**config.mk**
```make
export PLATFORM = asap7
export DESIGN_NAME = load_store_unit_flat
export DESIGN_NICKNAME = d
export VERILOG_FILES = /design/src/rtl/load_store_unit_if.sv /design/src/rtl/load_store_unit.sv /design/src/flat_wrapper.sv
export SDC_FILE = /design/constraint.sdc
export NUM_CORES = 1
export LEC_CHECK = 0
export ABC_CLOCK_PERIOD_IN_PS = 540
export BUFFER_PORTS_ARGS = -buffer_cell BUFx2_ASAP7_75t_R
export CAP_MARGIN = 30
export CORE_MARGIN = 2
export CORE_UTILIZATION = 30
export CORNER = TC
export DETAILED_ROUTE_END_ITERATION = 12
export GPL_TIMING_DRIVEN = 0
export MAX_ROUTING_LAYER = M5
export PLACE_DENSITY = 0.58
export SETUP_SLACK_MARGIN = 20.0
export SYNTH_ARGS = -nofsm -noshare
export SYNTH_HDL_FRONTEND = slang
export SYNTH_SLANG_ARGS = --single-unit
```
**constraint.sdc**
```tcl
# times in ps, capacitances in fF
create_clock -name clk -period 540 [get_ports clk]
set_clock_uncertainty 20 [all_clocks]
set_input_delay 27 -clock clk [delete_from_list [all_inputs] [get_ports clk]]
set_output_delay 27 -clock clk [all_outputs]
set_load 0.5 [all_outputs]
```
**src/rtl/load_store_unit_if.sv**
```systemverilog
// Core-side request/response and memory-side word port of the load/store unit.
// The master modport drives requests and memory read data; the slave modport is the unit itself.
interface load_store_unit_if;
  logic        req_valid;
  logic        req_ready;
  logic        req_we;
  logic [2:0]  req_funct3;
  logic [31:0] req_addr;
  logic [31:0] req_wdata;
  logic        resp_valid;
  logic [31:0] resp_rdata;
  logic        resp_err;
  logic        mem_we;
  logic [31:0] mem_addr;
  logic [31:0] mem_wdata;
  logic [31:0] mem_rdata;

  modport master (
    output req_valid, req_we, req_funct3, req_addr, req_wdata, mem_rdata,
    input  req_ready, resp_valid, resp_rdata, resp_err, mem_we, mem_addr, mem_wdata
  );

  modport slave (
    input  req_valid, req_we, req_funct3, req_addr, req_wdata, mem_rdata,
    output req_ready, resp_valid, resp_rdata, resp_err, mem_we, mem_addr, mem_wdata
  );
endinterface

```
**src/rtl/load_store_unit.sv**
```systemverilog
// RV32I load/store unit: loads 2 cycles, SW 2 cycles, SB/SH read-modify-write 3 cycles, rejects 1 cycle.
// One request in flight, requests ignored outside IDLE; no response backpressure. Macro LSU_MISALIGN_TRAP_EN.
module load_store_unit #(
  parameter int MEM_WORDS = 2048
) (
  input  logic               clk,
  input  logic               rst,
  load_store_unit_if.slave   bus
);
  typedef enum logic [1:0] {IDLE, READ, WRITE, RESP} state_t;

  if (MEM_WORDS < 1) begin : g_cfg_check
    $error("load_store_unit: MEM_WORDS must be at least 1");
  end

  state_t      state_q;
  logic        we_q;
  logic [2:0]  f3_q;
  logic [1:0]  lane_q;
  logic        req_ready_q;
  logic        resp_valid_q;
  logic        resp_err_q;
  logic [31:0] resp_rdata_q;
  logic        mem_we_q;
  logic [31:0] mem_addr_q;
  logic [31:0] mem_wdata_q;

  logic [1:0]  acc_lane;
  logic        acc_bad;

  always_comb begin
    acc_lane = bus.req_addr[1:0];
    acc_bad  = (bus.req_funct3 inside {3'b011, 3'b110, 3'b111}) ||
               (bus.req_we && bus.req_funct3[2]);
`ifdef LSU_MISALIGN_TRAP_EN
    if (bus.req_funct3[1:0] == 2'b01 && bus.req_addr[0])         acc_bad = 1'b1;
    if (bus.req_funct3[1:0] == 2'b10 && bus.req_addr[1:0] != 2'b00) acc_bad = 1'b1;
`else
    if (bus.req_funct3[1:0] == 2'b01) acc_lane[0] = 1'b0;
    if (bus.req_funct3[1:0] == 2'b10) acc_lane    = 2'b00;
`endif
  end

  function automatic logic [31:0] load_ext(input logic [31:0] w, input logic [2:0] f3,
                                           input logic [1:0] lane);
    logic [31:0] sh;
    sh = w >> {lane, 3'b000};
    case (f3)
      3'b000:  load_ext = {{24{sh[7]}}, sh[7:0]};
      3'b001:  load_ext = {{16{sh[15]}}, sh[15:0]};
      3'b100:  load_ext = {24'h0, sh[7:0]};
      3'b101:  load_ext = {16'h0, sh[15:0]};
      default: load_ext = w;
    endcase
  endfunction

  // Replicate the store data across lanes so the shifted mask alone picks the target lane.
  function automatic logic [31:0] merge(input logic [31:0] old, input logic [31:0] wd,
                                        input logic half, input logic [1:0] lane);
    logic [31:0] mask;
    logic [31:0] data;
    mask  = (half ? 32'h0000_FFFF : 32'h0000_00FF) << {lane, 3'b000};
    data  = half ? {2{wd[15:0]}} : {4{wd[7:0]}};
    merge = (old & ~mask) | (data & mask);
  endfunction

  always_ff @(posedge clk or posedge rst) begin
    if (rst) begin
      state_q      <= IDLE;
      we_q         <= 1'b0;
      f3_q         <= 3'b000;
      lane_q       <= 2'b00;
      req_ready_q  <= 1'b1;
      resp_valid_q <= 1'b0;
      resp_err_q   <= 1'b0;
      resp_rdata_q <= 32'h0;
      mem_we_q     <= 1'b0;
      mem_addr_q   <= 32'h0;
      mem_wdata_q  <= 32'h0;
    end else begin
      resp_valid_q <= 1'b0;
      resp_err_q   <= 1'b0;
      resp_rdata_q <= 32'h0;
      mem_we_q     <= 1'b0;
      case (state_q)
        IDLE: begin
          if (bus.req_valid) begin
            we_q        <= bus.req_we;
            f3_q        <= bus.req_funct3;
            lane_q      <= acc_lane;
            mem_addr_q  <= {bus.req_addr[31:2], 2'b00};
            mem_wdata_q <= bus.req_wdata;
            req_ready_q <= 1'b0;
            if (acc_bad) begin
              state_q      <= RESP;
              resp_valid_q <= 1'b1;
              resp_err_q   <= 1'b1;
            end else if (bus.req_we && bus.req_funct3[1:0] == 2'b10) begin
              state_q  <= WRITE;
              mem_we_q <= 1'b1;
            end else begin
              state_q <= READ;
            end
          end
        end
        READ: begin
          if (we_q) begin
            mem_wdata_q <= merge(bus.mem_rdata, mem_wdata_q, f3_q[0], lane_q);
            mem_we_q    <= 1'b1;
            state_q     <= WRITE;
          end else begin
            resp_rdata_q <= load_ext(bus.mem_rdata, f3_q, lane_q);
            resp_valid_q <= 1'b1;
            state_q      <= RESP;
          end
        end
        WRITE: begin
          resp_valid_q <= 1'b1;
          state_q      <= RESP;
        end
        default: begin
          req_ready_q <= 1'b1;
          state_q     <= IDLE;
        end
      endcase
    end
  end

  assign bus.req_ready  = req_ready_q;
  assign bus.resp_valid = resp_valid_q;
  assign bus.resp_err   = resp_err_q;
  assign bus.resp_rdata = resp_rdata_q;
  // Gate with rst so a write in flight is cut off in the very cycle reset rises.
  assign bus.mem_we     = mem_we_q & ~rst;
  assign bus.mem_addr   = mem_addr_q;
  assign bus.mem_wdata  = mem_wdata_q;
endmodule

```
**src/flat_wrapper.sv**
```systemverilog
// flat-port wrapper written by rule: the top's interface ports become plain ports
module load_store_unit_flat 
#(
  parameter int MEM_WORDS = 2048
)
  (clk, rst, bus_req_valid, bus_req_we, bus_req_funct3, bus_req_addr, bus_req_wdata, bus_mem_rdata, bus_req_ready, bus_resp_valid, bus_resp_rdata, bus_resp_err, bus_mem_we, bus_mem_addr, bus_mem_wdata);
  load_store_unit_if bus_i ();
  input  logic clk;
  input  logic rst;
  input wire logic [$bits(bus_i.req_valid)-1:0] bus_req_valid;
  input wire logic [$bits(bus_i.req_we)-1:0] bus_req_we;
  input wire logic [$bits(bus_i.req_funct3)-1:0] bus_req_funct3;
  input wire logic [$bits(bus_i.req_addr)-1:0] bus_req_addr;
  input wire logic [$bits(bus_i.req_wdata)-1:0] bus_req_wdata;
  input wire logic [$bits(bus_i.mem_rdata)-1:0] bus_mem_rdata;
  output wire logic [$bits(bus_i.req_ready)-1:0] bus_req_ready;
  output wire logic [$bits(bus_i.resp_valid)-1:0] bus_resp_valid;
  output wire logic [$bits(bus_i.resp_rdata)-1:0] bus_resp_rdata;
  output wire logic [$bits(bus_i.resp_err)-1:0] bus_resp_err;
  output wire logic [$bits(bus_i.mem_we)-1:0] bus_mem_we;
  output wire logic [$bits(bus_i.mem_addr)-1:0] bus_mem_addr;
  output wire logic [$bits(bus_i.mem_wdata)-1:0] bus_mem_wdata;
  assign bus_i.req_valid = bus_req_valid;
  assign bus_i.req_we = bus_req_we;
  assign bus_i.req_funct3 = bus_req_funct3;
  assign bus_i.req_addr = bus_req_addr;
  assign bus_i.req_wdata = bus_req_wdata;
  assign bus_i.mem_rdata = bus_mem_rdata;
  assign bus_req_ready = bus_i.req_ready;
  assign bus_resp_valid = bus_i.resp_valid;
  assign bus_resp_rdata = bus_i.resp_rdata;
  assign bus_resp_err = bus_i.resp_err;
  assign bus_mem_we = bus_i.mem_we;
  assign bus_mem_addr = bus_i.mem_addr;
  assign bus_mem_wdata = bus_i.mem_wdata;
  load_store_unit #(.MEM_WORDS(MEM_WORDS)) u_core (.clk(clk), .rst(rst), .bus(bus_i));
endmodule
```
==> results of run 1 <==
[registers in the layout, summed over array words and instances, names as in the netlist]
signal / flops
u_core.bus.resp_err: 1
u_core.bus.resp_valid: 1
u_core.bus.req_ready: 1
u_core.bus.mem_addr: 30
u_core.lane_q: 2
u_core.bus.mem_wdata: 32
u_core.we_q: 1
u_core.state_q: 2
u_core.bus.resp_rdata: 32
u_core.mem_we_q: 1
u_core.f3_q: 3
[area by class of cell]
type,count,area [µm²]
multi-input combinational,337,36.06
buffer,43,3.353
sequential,106,40.18
timing repair buffer,499,37.11
tie,108,4.724
tap,122,3.558
clock buffer,12,1.400
fill,1503,142.8
inverter,123,5.424
clock inverter,4,1.079
[power by group through the flow]
stage | registers [mW] | logic, mW | clock network [mW]
floorplan | 0.399 | 0.514 | 0
global placement | 0.408 | 0.689 | 0
detailed placement | 0.408 | 0.693 | 0
CTS | 0.401 | 0.800 | 0.141
global route | 0.407 | 0.858 | 0.148
finish | 0.401 | 0.815 | 0.139
[cells in the mapped netlist, types with 6 or more instances]
cell,n,area [µm²]
AOI21x1,9,1.050
BUFx2,36,2.624
NAND2x1,25,2.187
OA22x2,7,1.021
OAI21x1,26,3.033
AND2x2,18,1.575
OR3x1,32,2.799
INVx1,122,5.336
AOI22x1,8,1.166
DFFASRHQNx1,106,40.18
AO32x1,16,1.866
AND3x1,6,0.5249
OA21x2,79,8.063
OAI22x1,33,4.811
AO21x1,43,3.762
OA211x2,25,2.916
[per-layer routing]
| layer | routed length [µm] | track usage (%) |
|---|---|---|
| M7 | 0 | - |
| M6 | 0 | - |
| M5 | 106 | 2.101 |
| M4 | 404 | 3.947 |
| M3 | 1311 | 14.38 |
| M2 | 1076 | 17.12 |
[path summary, 6_finish.rpt]
kind | endpoint | slack, ps
setup / recovery | u_core.bus.mem_wdata[24] | 185
hold / removal | u_core.bus.resp_rdata[20] | 4
setup reg to reg | u_core.bus.mem_wdata[24] | 185
hold reg to reg | u_core.bus.req_ready | 38
max in group asynchronous | u_core.bus.req_ready | 407
min in group asynchronous | u_core.bus.mem_addr[29] | 7
[critical path: stages, from the launching register on]
cell	delay, ps
DFFASRHQNx1	89
NAND2x2	26
OR2x2	31
BUFx6f	21
OAI21x1	13
BUFx2	51
OAI21x1	21
BUFx2	24
OAI22x1	13
BUFx2	22
[per-stage QoR]
stage / std cells / area (µm²) / util [%] / power, mW
finish: 1354 / 132.9 / 48.20 / 1.355
global placement: 1039 / 107.8 / 39.12 / 1.097
floorplan: 717 / 89.71 / - / 0.9138
global route: 1354 / 132.9 / 48.20 / 1.413
detailed placement: 1041 / 108.8 / 39.44 / 1.101
CTS: 1269 / 126.7 / 45.95 / 1.341
[cell families (layout without fill, tap and decap cells)]
kind of cell	after synthesis	after routing	synth area share, %
other cells	2	108	0.1028
buf+inv	166	681	10.28
simple gates	88	88	9.203
compound gates	248	248	32.99
flops	106	106	47.23
xor+xnor	1	1	0.1885
[timing repair]
action | 4_1_cts | 5_1_grt
setup endpoints to repair | 0 | 0
endpoints found under the hold margin | 130 | 57
hold buffers | 212 | 85
gates resized for setup | 0 | 0
==> impl_results.md, run 1 <==
- Sw Ratio: 40.35%
- 1st-iter DRT viols: 244
- Initial core utilization: a little under a third
- Die X: approximately 21 µm
- I/O pin total: between 200 and 250
- Fraction of layout cells with a size suffix above 1: between 50% and 60%
- Vias after detailed routing: ~8,400
- Worst path required time: 574 ps
- Post-CTS Setup Repair Bufs: 0
- CP Class: flip-flop to flip-flop
- Die height: between 20 and 25 µm
- Final #Nets: 1,330
- Hold crit path type: input pin to flip-flop
- Final Slew Violations: 0
- Vias per cell: 6.233
- Pin slew with the least headroom to its limit: 114.9 ps
- Maximum number of pins on one net before global-route repair: 42
- Routability cong.: ~0.6
- CTS Buf Count: 9
- Final WS setup: ~180 ps
- Crit path capture type: flip-flop
- Worst reg2reg path depth: 9
- CTS tree: done
- Power per cell area: 10,200 mW/mm²
- Post-DP HPWL: between 2000 and 2500 µm
- Final setup vio count: 0
- Clock sink count: 106
- Fmax: 2.815 GHz
- Routed Antenna Nets: 0
- Number of port buffers: 200
- Slew Limit Headroom: 64.10%
- Final period util: 65.79%
- Combinational share of power: 60.1%
- Die area: 434.3 µm²
- Post-synthesis sequential area ratio: 47.23%
- Worst VDD drop: 2761 µV
- Start point of the worst min-delay path: bus_mem_rdata[20]
- Pre-antenna DRT Iters: 4
- Mapped Cells: 611
- Internal Power: 808.3 µW
- # DRC: 0
- Sequential power share: 29.6%
- Synthesized area: ~85 µm²
- Startpoint type of the worst setup path: flip-flop
- Clock network power share: approximately 10%
- RSZ-0062 raised after global routing: false
- Max Cap Violations: 0
- Clock slew at reported path FFs: 33 ps
- Skew-Pair Late Insertion Delay: 69 ps
- H-tree depth: 3
- Total negative slack: 0 ps
- Worst setup startpoint: u_core.state_q[0]
- Main flop type after synthesis: DFFASRHQNx1
- Distinct cell type count after synthesis: 29
- Most frequent cells in the layout: 534 x BUFx2, 121 x INVx1, 106 x DFFASRHQNx1, 106 x TIEHIx1, 79 x OA21x2
- Avg Cell Area, Syn: 0.1392 µm²
- Layout area overhead: 56.20%
- Yosys warns: 1
- Hold Fails Final Rpt: 0
- Max clock buf depth: 2
- Status: completed
- Core box area: ~280 µm²
- Total wire length: just under 3000 µm
- Worst R2R Start: u_core.state_q[0]
- DP Worst Slack: 210.7 ps
- Largest fanout on the critical path: 10
- Hold Slack: around 4.2 ps
- Number of diodes: 0
- Synthesized flop and latch total: 106
- Fin crit period: around 360 ps
- Clk root buf: BUFx4
- Arrival time at the worst endpoint: 389 ps
- Hold path cells: 4
- Grt total ovfl: 0
- Sw power: between 500 and 600 µW
- Static leakage: about 100 nW
- Vias in the first global route: 7,420
- Most common cell after layout, fill and taps aside: BUFx2
- Global-route wire length before repair: 4160 µm
- Total track usage: roughly a tenth
- Core Rows: 61
- Drt wl/cell: 2.140 µm
- Synth async-reset ratio: 100.0%
No activity file was read; power rests on OpenSTA's default activity.
==> inputs of run 2 (changes only) <==
- ABC_CLOCK_PERIOD_IN_PS: 540 -> 300
- PLACE_DENSITY: 0.58 -> 0.59
- clock period: 540 -> 300 ps (I/O delays scaled with it)
==> run 2 against run 1 <==
Effect of this change: design area up 3.9%; sequential power up 80%; non-clock buffer count is 65 higher; fmax is 22% higher; worst setup slack worse by 170 ps; clock power rose by 71%; routed wire length increased by 4.8%; first-iteration DRC count down 5.3%; worst hold slack lost 3.1 ps; critical path depth shrank 2; sequential share of layout area shrank 1.1 points; largest cell class unchanged.
==> impl_results.md, run 2 (synthesis results as in run 1) <==
- Status: completed
- FF/Latch Area: 40.18 µm²
- Post-DP HPWL: around 2200 µm
- H-tree depth: 3
- Startpoint type of the worst setup path: flip-flop
- Static leakage: 107.5 nW
- Arrival time at the worst endpoint: around 330 ps
- # DRC: 0
- CTS tree: done
- WL M2: 1147 µm
- Worst R2R Start: u_core.lane_q[0]
- Vias in the first global route: 7,354
- Hold Slack: approximately 1.1 ps
- Total negative slack: 0 ps
- Slew Limit Headroom: 54.79%
- Max clock buf depth: 2
- Layout area overhead: 62.28%
- Max Cap Violations: 0
- Most frequent cells in the layout: 576 x BUFx2, 118 x INVx1, 106 x DFFASRHQNx1, 106 x TIEHIx1, 79 x OA21x2
- Layout Utilization: between 50% and 60%
- Worst reg2reg path depth: 7
- Fill count: 1,384
- Die area: 434.3 µm²
- Core box area: 275.7 µm²
- Placed cells: 1,041
- Total wire length: about 3000 µm
- Hold Fails Final Rpt: 0
- Worst path max stage delay: 85 ps
- Hold path cells: 6
- Hold crit path type: input pin to flip-flop
- Routed Antenna Nets: 0
- Final #Nets: 1,395
- Core Rows: 61
- Worst path required time: between 300 and 400 ps
- Drt wl/cell: approximately 2.1 µm
- Total track usage: 10.13%
- Final Non-Filler Cells: 1,419
- Pin slew with the least headroom to its limit: 144.7 ps
- Fin crit period: 290.1 ps
- Clock network power share: 9.9%
- Global-route wire length before repair: 4207 µm
- Power per cell area: about 17,000 mW/mm²
- Initial core utilization: between 30% and 40%
- Die height: roughly 21 µm
- Pre-antenna DRT Iters: 4
- Most common cell after layout, fill and taps aside: BUFx2
- CTS Buf Count: 9
- CP cell instances: BUFx6f -> AND2x2 -> AO21x1 -> AO21x1 -> AO21x2 -> BUFx6f -> AO32x1
- Routability cong.: 0.6138
- Hold EP: u_core.bus.mem_wdata[2]
- CP top delay family: compound AO/OA/AOI/OAI gates
- Worst path slowest cell: DFFASRHQNx1
- Vias per cell: around 6.2
- Skew-Pair Late Insertion Delay: 71 ps
- RR Endpoint: u_core.bus.resp_rdata[29]
- Fmax: 3.447 GHz
- M3 WL: 1401 µm
- Number of port buffers: 200
- Number of diodes: 0
- I/O pin total: 203
- CP Class: flip-flop to flip-flop
- Die X: roughly 21 µm
- Clk root buf: BUFx4
- Vias after detailed routing: 8,831
- Sw Ratio: 40.63%
- CP Buf/Inv Count: 2
- Largest fanout on the critical path: 10
- Final setup vio count: 0
- Final Slew Violations: 0
- Max Used Layer: M5
- Internal Power: 1.423 mW
- 1st-iter DRT viols: 231
- Final period util: a little under 100%
- Sequential power share: 30.1%
- Flop2flop setup slack: 10 ps
- Routed wl M4: about 380 µm
- Crit path capture type: flip-flop
- Clock sink count: 106
- Clock slew at reported path FFs: 35 ps
- Worst VDD drop: about 4600 µV
- Fraction of layout cells with a size suffix above 1: 59.44%
- Combinational share of power: 60.0%
- Maximum number of pins on one net before global-route repair: 42
- Sw power: 973.8 µW
- Grt total ovfl: 0
- RSZ-0062 raised after global routing: true
- Start point of the worst min-delay path: bus_mem_rdata[2]
- Area of the multi-input gates: 36.36 µm²
-- run 2: changes by cell type in the layout (fill, tap and decap cells not counted), sizes merged --
cell,change
INV,+3
BUF,+65
CKINVDC,-3
-- run 2: per-layer routing --
layer  GRT usage (%)  vias to the layer above
M1                 -                     3318
M2             17.49                     4806
M3             14.64                      618
M4             3.750                       89
M5             2.304                        0
M6                 -                        0
M7                 -                        -
-- run 2: per-stage QoR --
stage                     area (µm²)  worst slack [ps]  power (mW)
final                          138.1             9.882       2.397
after global routing           138.1             3.838       2.493
after CTS                      128.2             13.41       2.361
after detailed placement       108.7            -28.13       1.986
after global placement         108.0            -26.04       1.978
after floorplan                89.83             10.23       1.648
-- run 2: final cells by class --
type	instances	share of cell area (%)
tie cells	108	3.422
clock inverters	4	0.3063
well taps	122	2.577
multi-input cells	337	26.34
plain buffers	43	2.883
inverters	123	3.960
repair buffers	564	30.44
flip-flops and latches	106	29.11
clock buffers	12	0.9716
-- run 2: power groups by stage --
stage | sequential, mW | clock [mW] | combinational, mW
after floorplan | 0.718 | 0 | 0.931
after global placement | 0.734 | 0 | 1.24
after detailed placement | 0.735 | 0 | 1.25
after CTS | 0.720 | 0.241 | 1.40
after global routing | 0.730 | 0.252 | 1.51
final | 0.722 | 0.238 | 1.44
-- run 2: worst min-delay path, stage by stage --
cell and delay [ps]:
BUFx2 15, BUFx2 18, BUFx2 17, BUFx2 19, OAI22x1 16, AOI22x1 11
-- run 2: worst max path at each step --
stage                                  from                   endpoint  slack, ps  depth (start not counted)
after detailed placement  u_core.state_q[0]  u_core.bus.resp_rdata[26]        -28                          5
after floorplan           u_core.state_q[0]    u_core.bus.mem_wdata[0]         10                          7
after CTS                  u_core.lane_q[0]  u_core.bus.resp_rdata[26]         13                          7
final                      u_core.lane_q[0]  u_core.bus.resp_rdata[29]         10                          7
after global placement    u_core.state_q[0]  u_core.bus.resp_rdata[26]        -26                          5
after global routing       u_core.lane_q[0]  u_core.bus.resp_rdata[31]          4                          7
-- run 2: repair_timing --
action,4_1_cts,5_1_grt
gates resized for setup,28,8
endpoints found under the hold margin,143,73
hold buffers,216,134
setup buffers,11,0
endpoints found under the setup margin,63,92
pin swaps,4,1
cloned,1,0
==> inputs of run 3 (changes only) <==
- ABC_AREA: not set -> 1
==> run 3 against run 2 <==
Effect of this change: the flow now finishes with violations (negative hold slack); global-route usage about the same; sequential power up 4.7%; combinational power up 23%; synthesized area up 7.1%; count of clock-buffer cells in the layout down 2; critical endpoint is now u_core.bus.mem_addr[15]; largest cell class unchanged; largest power group unchanged.
==> impl_results.md, run 3 <==
- Grt total ovfl: 0
- Avg Cell Area, Syn: 0.1306 µm²
- Fill count: around 1,500
- Post-synthesis sequential area ratio: 44.08%
- Fmax: 3.548 GHz
- Synth area leaders: DFFASRHQNx1 44%, NOR2x1 7.8%, OA21x2 7.4%
- Synthesized area: between 90 and 100 µm²
- Core Rows: 63
- Clk root buf: BUFx4
- Slew Limit Headroom: 68.96%
- Global-route wire length before repair: 4447 µm
- Fin crit period: 281.9 ps
- Static leakage: approximately 110 nW
- H-tree depth: 3
- Hold Fails Final Rpt: 1
- Pin slew with the least headroom to its limit: 99.31 ps
- Final Slew Violations: 0
- Hold path cells: 6
- CP cell instances: BUFx3 -> AND3x4 -> BUFx2 -> BUFx3 -> NOR2x1 -> AO21x1
- Worst path slowest cell: DFFASRHQNx1
- Worst path max stage delay: 71 ps
- Routability cong.: between 0.6 and 0.7
- Core box area: 294.9 µm²
- Combinational family with the most area after synthesis: compound AO/OA/AOI/OAI gates
- Final period util: 93.95%
- CP Class: flip-flop to flip-flop
- Yosys warns: 1
- Max Cap Violations: 0
- Arrival time at the worst endpoint: 316 ps
- CTS tree: done
- Vias after detailed routing: 9,032
- Synthesized flop and latch total: ~110
- Worst setup startpoint: u_core.state_q[0]
- Start point of the worst min-delay path: bus_mem_rdata[0]
- Die height: roughly 21 µm
- Hold Slack: -2.175 ps
- RR Endpoint: u_core.bus.mem_addr[15]
- Final #Nets: 1,502
- Mapped Cells: roughly 700
- Main flop type after synthesis: DFFASRHQNx1
- Pre-antenna DRT Iters: 4
- Number of diodes: 0
- Vias per cell: 5.903
- Synth cell count leaders: 151 x INVx1, 106 x DFFASRHQNx1, 81 x NOR2x1, 66 x OA21x2, 62 x AO21x1
- Total negative slack: 0 ps
- Largest fanout on the critical path: 10
- Most common cell after layout, fill and taps aside: BUFx2
- Power per cell area: 18,740 mW/mm²
- Simple-gate area share of the yosys netlist: between 10% and 20%
- Drt wl/cell: 2.080 µm
- CTS Buf Count: 9
- Fraction of layout cells with a size suffix above 1: a little over half
- CP top delay family: buffers and inverters
- Die area: approximately 460 µm²
- Die X: 21.43 µm
- Max clock buf depth: 2
- Maximum number of pins on one net before global-route repair: 34
- DP Area: 115.6 µm²
- Worst path required time: about 330 ps
- 1st-iter DRT viols: 155
- Post-synth top area share: 44.08%
- Routed wl M4: between 300 and 400 µm
- Flop2flop setup slack: between 15 and 20 ps
- RSZ-0062 raised after global routing: true
- Synth async-reset ratio: 100.0%
- Fraction of the mapped netlist area in compound gates: 29.19%
- Most used cell along the critical path: BUFx3
- Worst R2R Start: u_core.state_q[0]
- Fin area: 147.2 µm²
- Area leader, netlist: DFFASRHQNx1
- CP Buf/Inv Count: 3
- Worst reg2reg path depth: 6
- Vias in the first global route: ~8,000
- Worst VDD drop: 5427 µV
- Top-count cell post-synth: INVx1
- Startpoint type of the worst setup path: flip-flop
- # DRC: 0
- Final setup vio count: 0
- Routed Antenna Nets: 0
- Hold crit path type: input pin to flip-flop
- Total wire length: around 3200 µm
- Total track usage: between 10% and 20%
- XOR/XNOR Fraction of Synth Area: 0%
- M3 WL: 1522 µm
- Clock sink count: 106
- Status: complete, but fails checks
- Placed cells: 1,133
- Final Non-Filler Cells: ~1,500
- I/O pin total: 203
- Initial core utilization: 30.92%
- Crit path capture type: flip-flop
- Most frequent cells in the layout: 571 x BUFx2, 146 x INVx1, 106 x DFFASRHQNx1, 106 x TIEHIx1, 80 x NOR2x1
- Skew-Pair Late Insertion Delay: 70 ps
- WL M2: about 1200 µm
- Failing checks: negative hold slack
- Layout area overhead: 61.50%
- Hold EP: u_core.bus.mem_wdata[0]
- Final Power: 2.758 mW
- Post-synthesis adder-cell area fraction: 0%
- Distinct cell type count after synthesis: 27
- Clock slew at reported path FFs: around 33 ps
- Post-DP HPWL: 2243 µm
- Number of port buffers: 200
run 3: cell count changes after synthesis, moves of 8 or more:
cell / before / now
INVx1: 122 / 151
AO21x1: 43 / 62
AOI21x1: 9 / 55
OAI22x1: 33 / 13
NOR2x1: 2 / 81
OR3x1: 32 / 2
NAND2x1: 25 / 33
OA21x2: 79 / 66
OA211x2: 25 / 0
OAI21x1: 26 / 38
AO32x1: 16 / 0
run 3: area by class of cell:
class,count,area [µm²],area share [%]
timing repair buffer,584,44.10,29.96
multi-input combinational,393,40.97,27.83
sequential,106,40.18,27.30
inverter,156,7.013,4.764
tie,108,4.724,3.209
buffer,41,4.447,3.021
tap,126,3.674,2.496
clock inverter,6,1.108,0.7527
clock buffer,10,0.9914,0.6735
run 3: cell families after synthesis:
logic type / count (synthesis)
flip-flops: 106
AO/OA/AOI/OAI: 243
other: 2
AND/OR/NAND/NOR: 150
buffers and inverters: 197
run 3: timing repair:
action | 4_1_cts | 5_1_grt
hold buffers | 235 | 120
setup buffers | 14 | 12
gates resized for setup | 9 | 27
pin swaps | 5 | 8
setup endpoints to repair | 88 | 63
hold endpoints to repair | 178 | 66
run 3: worst reg2reg max path, delay by kind of cell (launching register included):
kind            cells  stage delay, ps
buf+inv             3             105
compound gates      1              21
simple gates        2              51
flops               1              71
run 3: per-stage QoR:
stage               setup slack, ps  util, %
floorplan                    -10.83        -
global placement             -37.64    38.88
detailed placement           -39.96    39.21
CTS                           17.67    46.25
global route                  12.08    49.93
finish                        18.14    49.93
run 3: worst max-delay path by stage:
stage / cells after the start / endpoint
final: 6 / u_core.bus.mem_addr[15]
after detailed placement: 8 / u_core.bus.resp_rdata[25]
after CTS: 9 / u_core.bus.mem_wdata[16]
after global placement: 8 / u_core.bus.resp_rdata[25]
after floorplan: 8 / u_core.bus.resp_rdata[21]
after global routing: 9 / u_core.bus.resp_rdata[11]
run 3: where the power goes:
group | switching [mW] | internal (mW) | total (mW)
combinational | 0.921 | 0.847 | 1.77
sequential | 0.116 | 0.640 | 0.756
clock | 0.162 | 0.0727 | 0.235
total | 1.20 | 1.56 | 2.76
run 3: routing by layer:
| layer | share of wire, % | track usage, % |
|---|---|---|
| M7 | 0 | - |
| M3 | 48 | 15.05 |
| M2 | 36 | 17.49 |
| M6 | 0 | - |
| M5 | 4.6 | 2.352 |
| M4 | 11 | 3.157 |
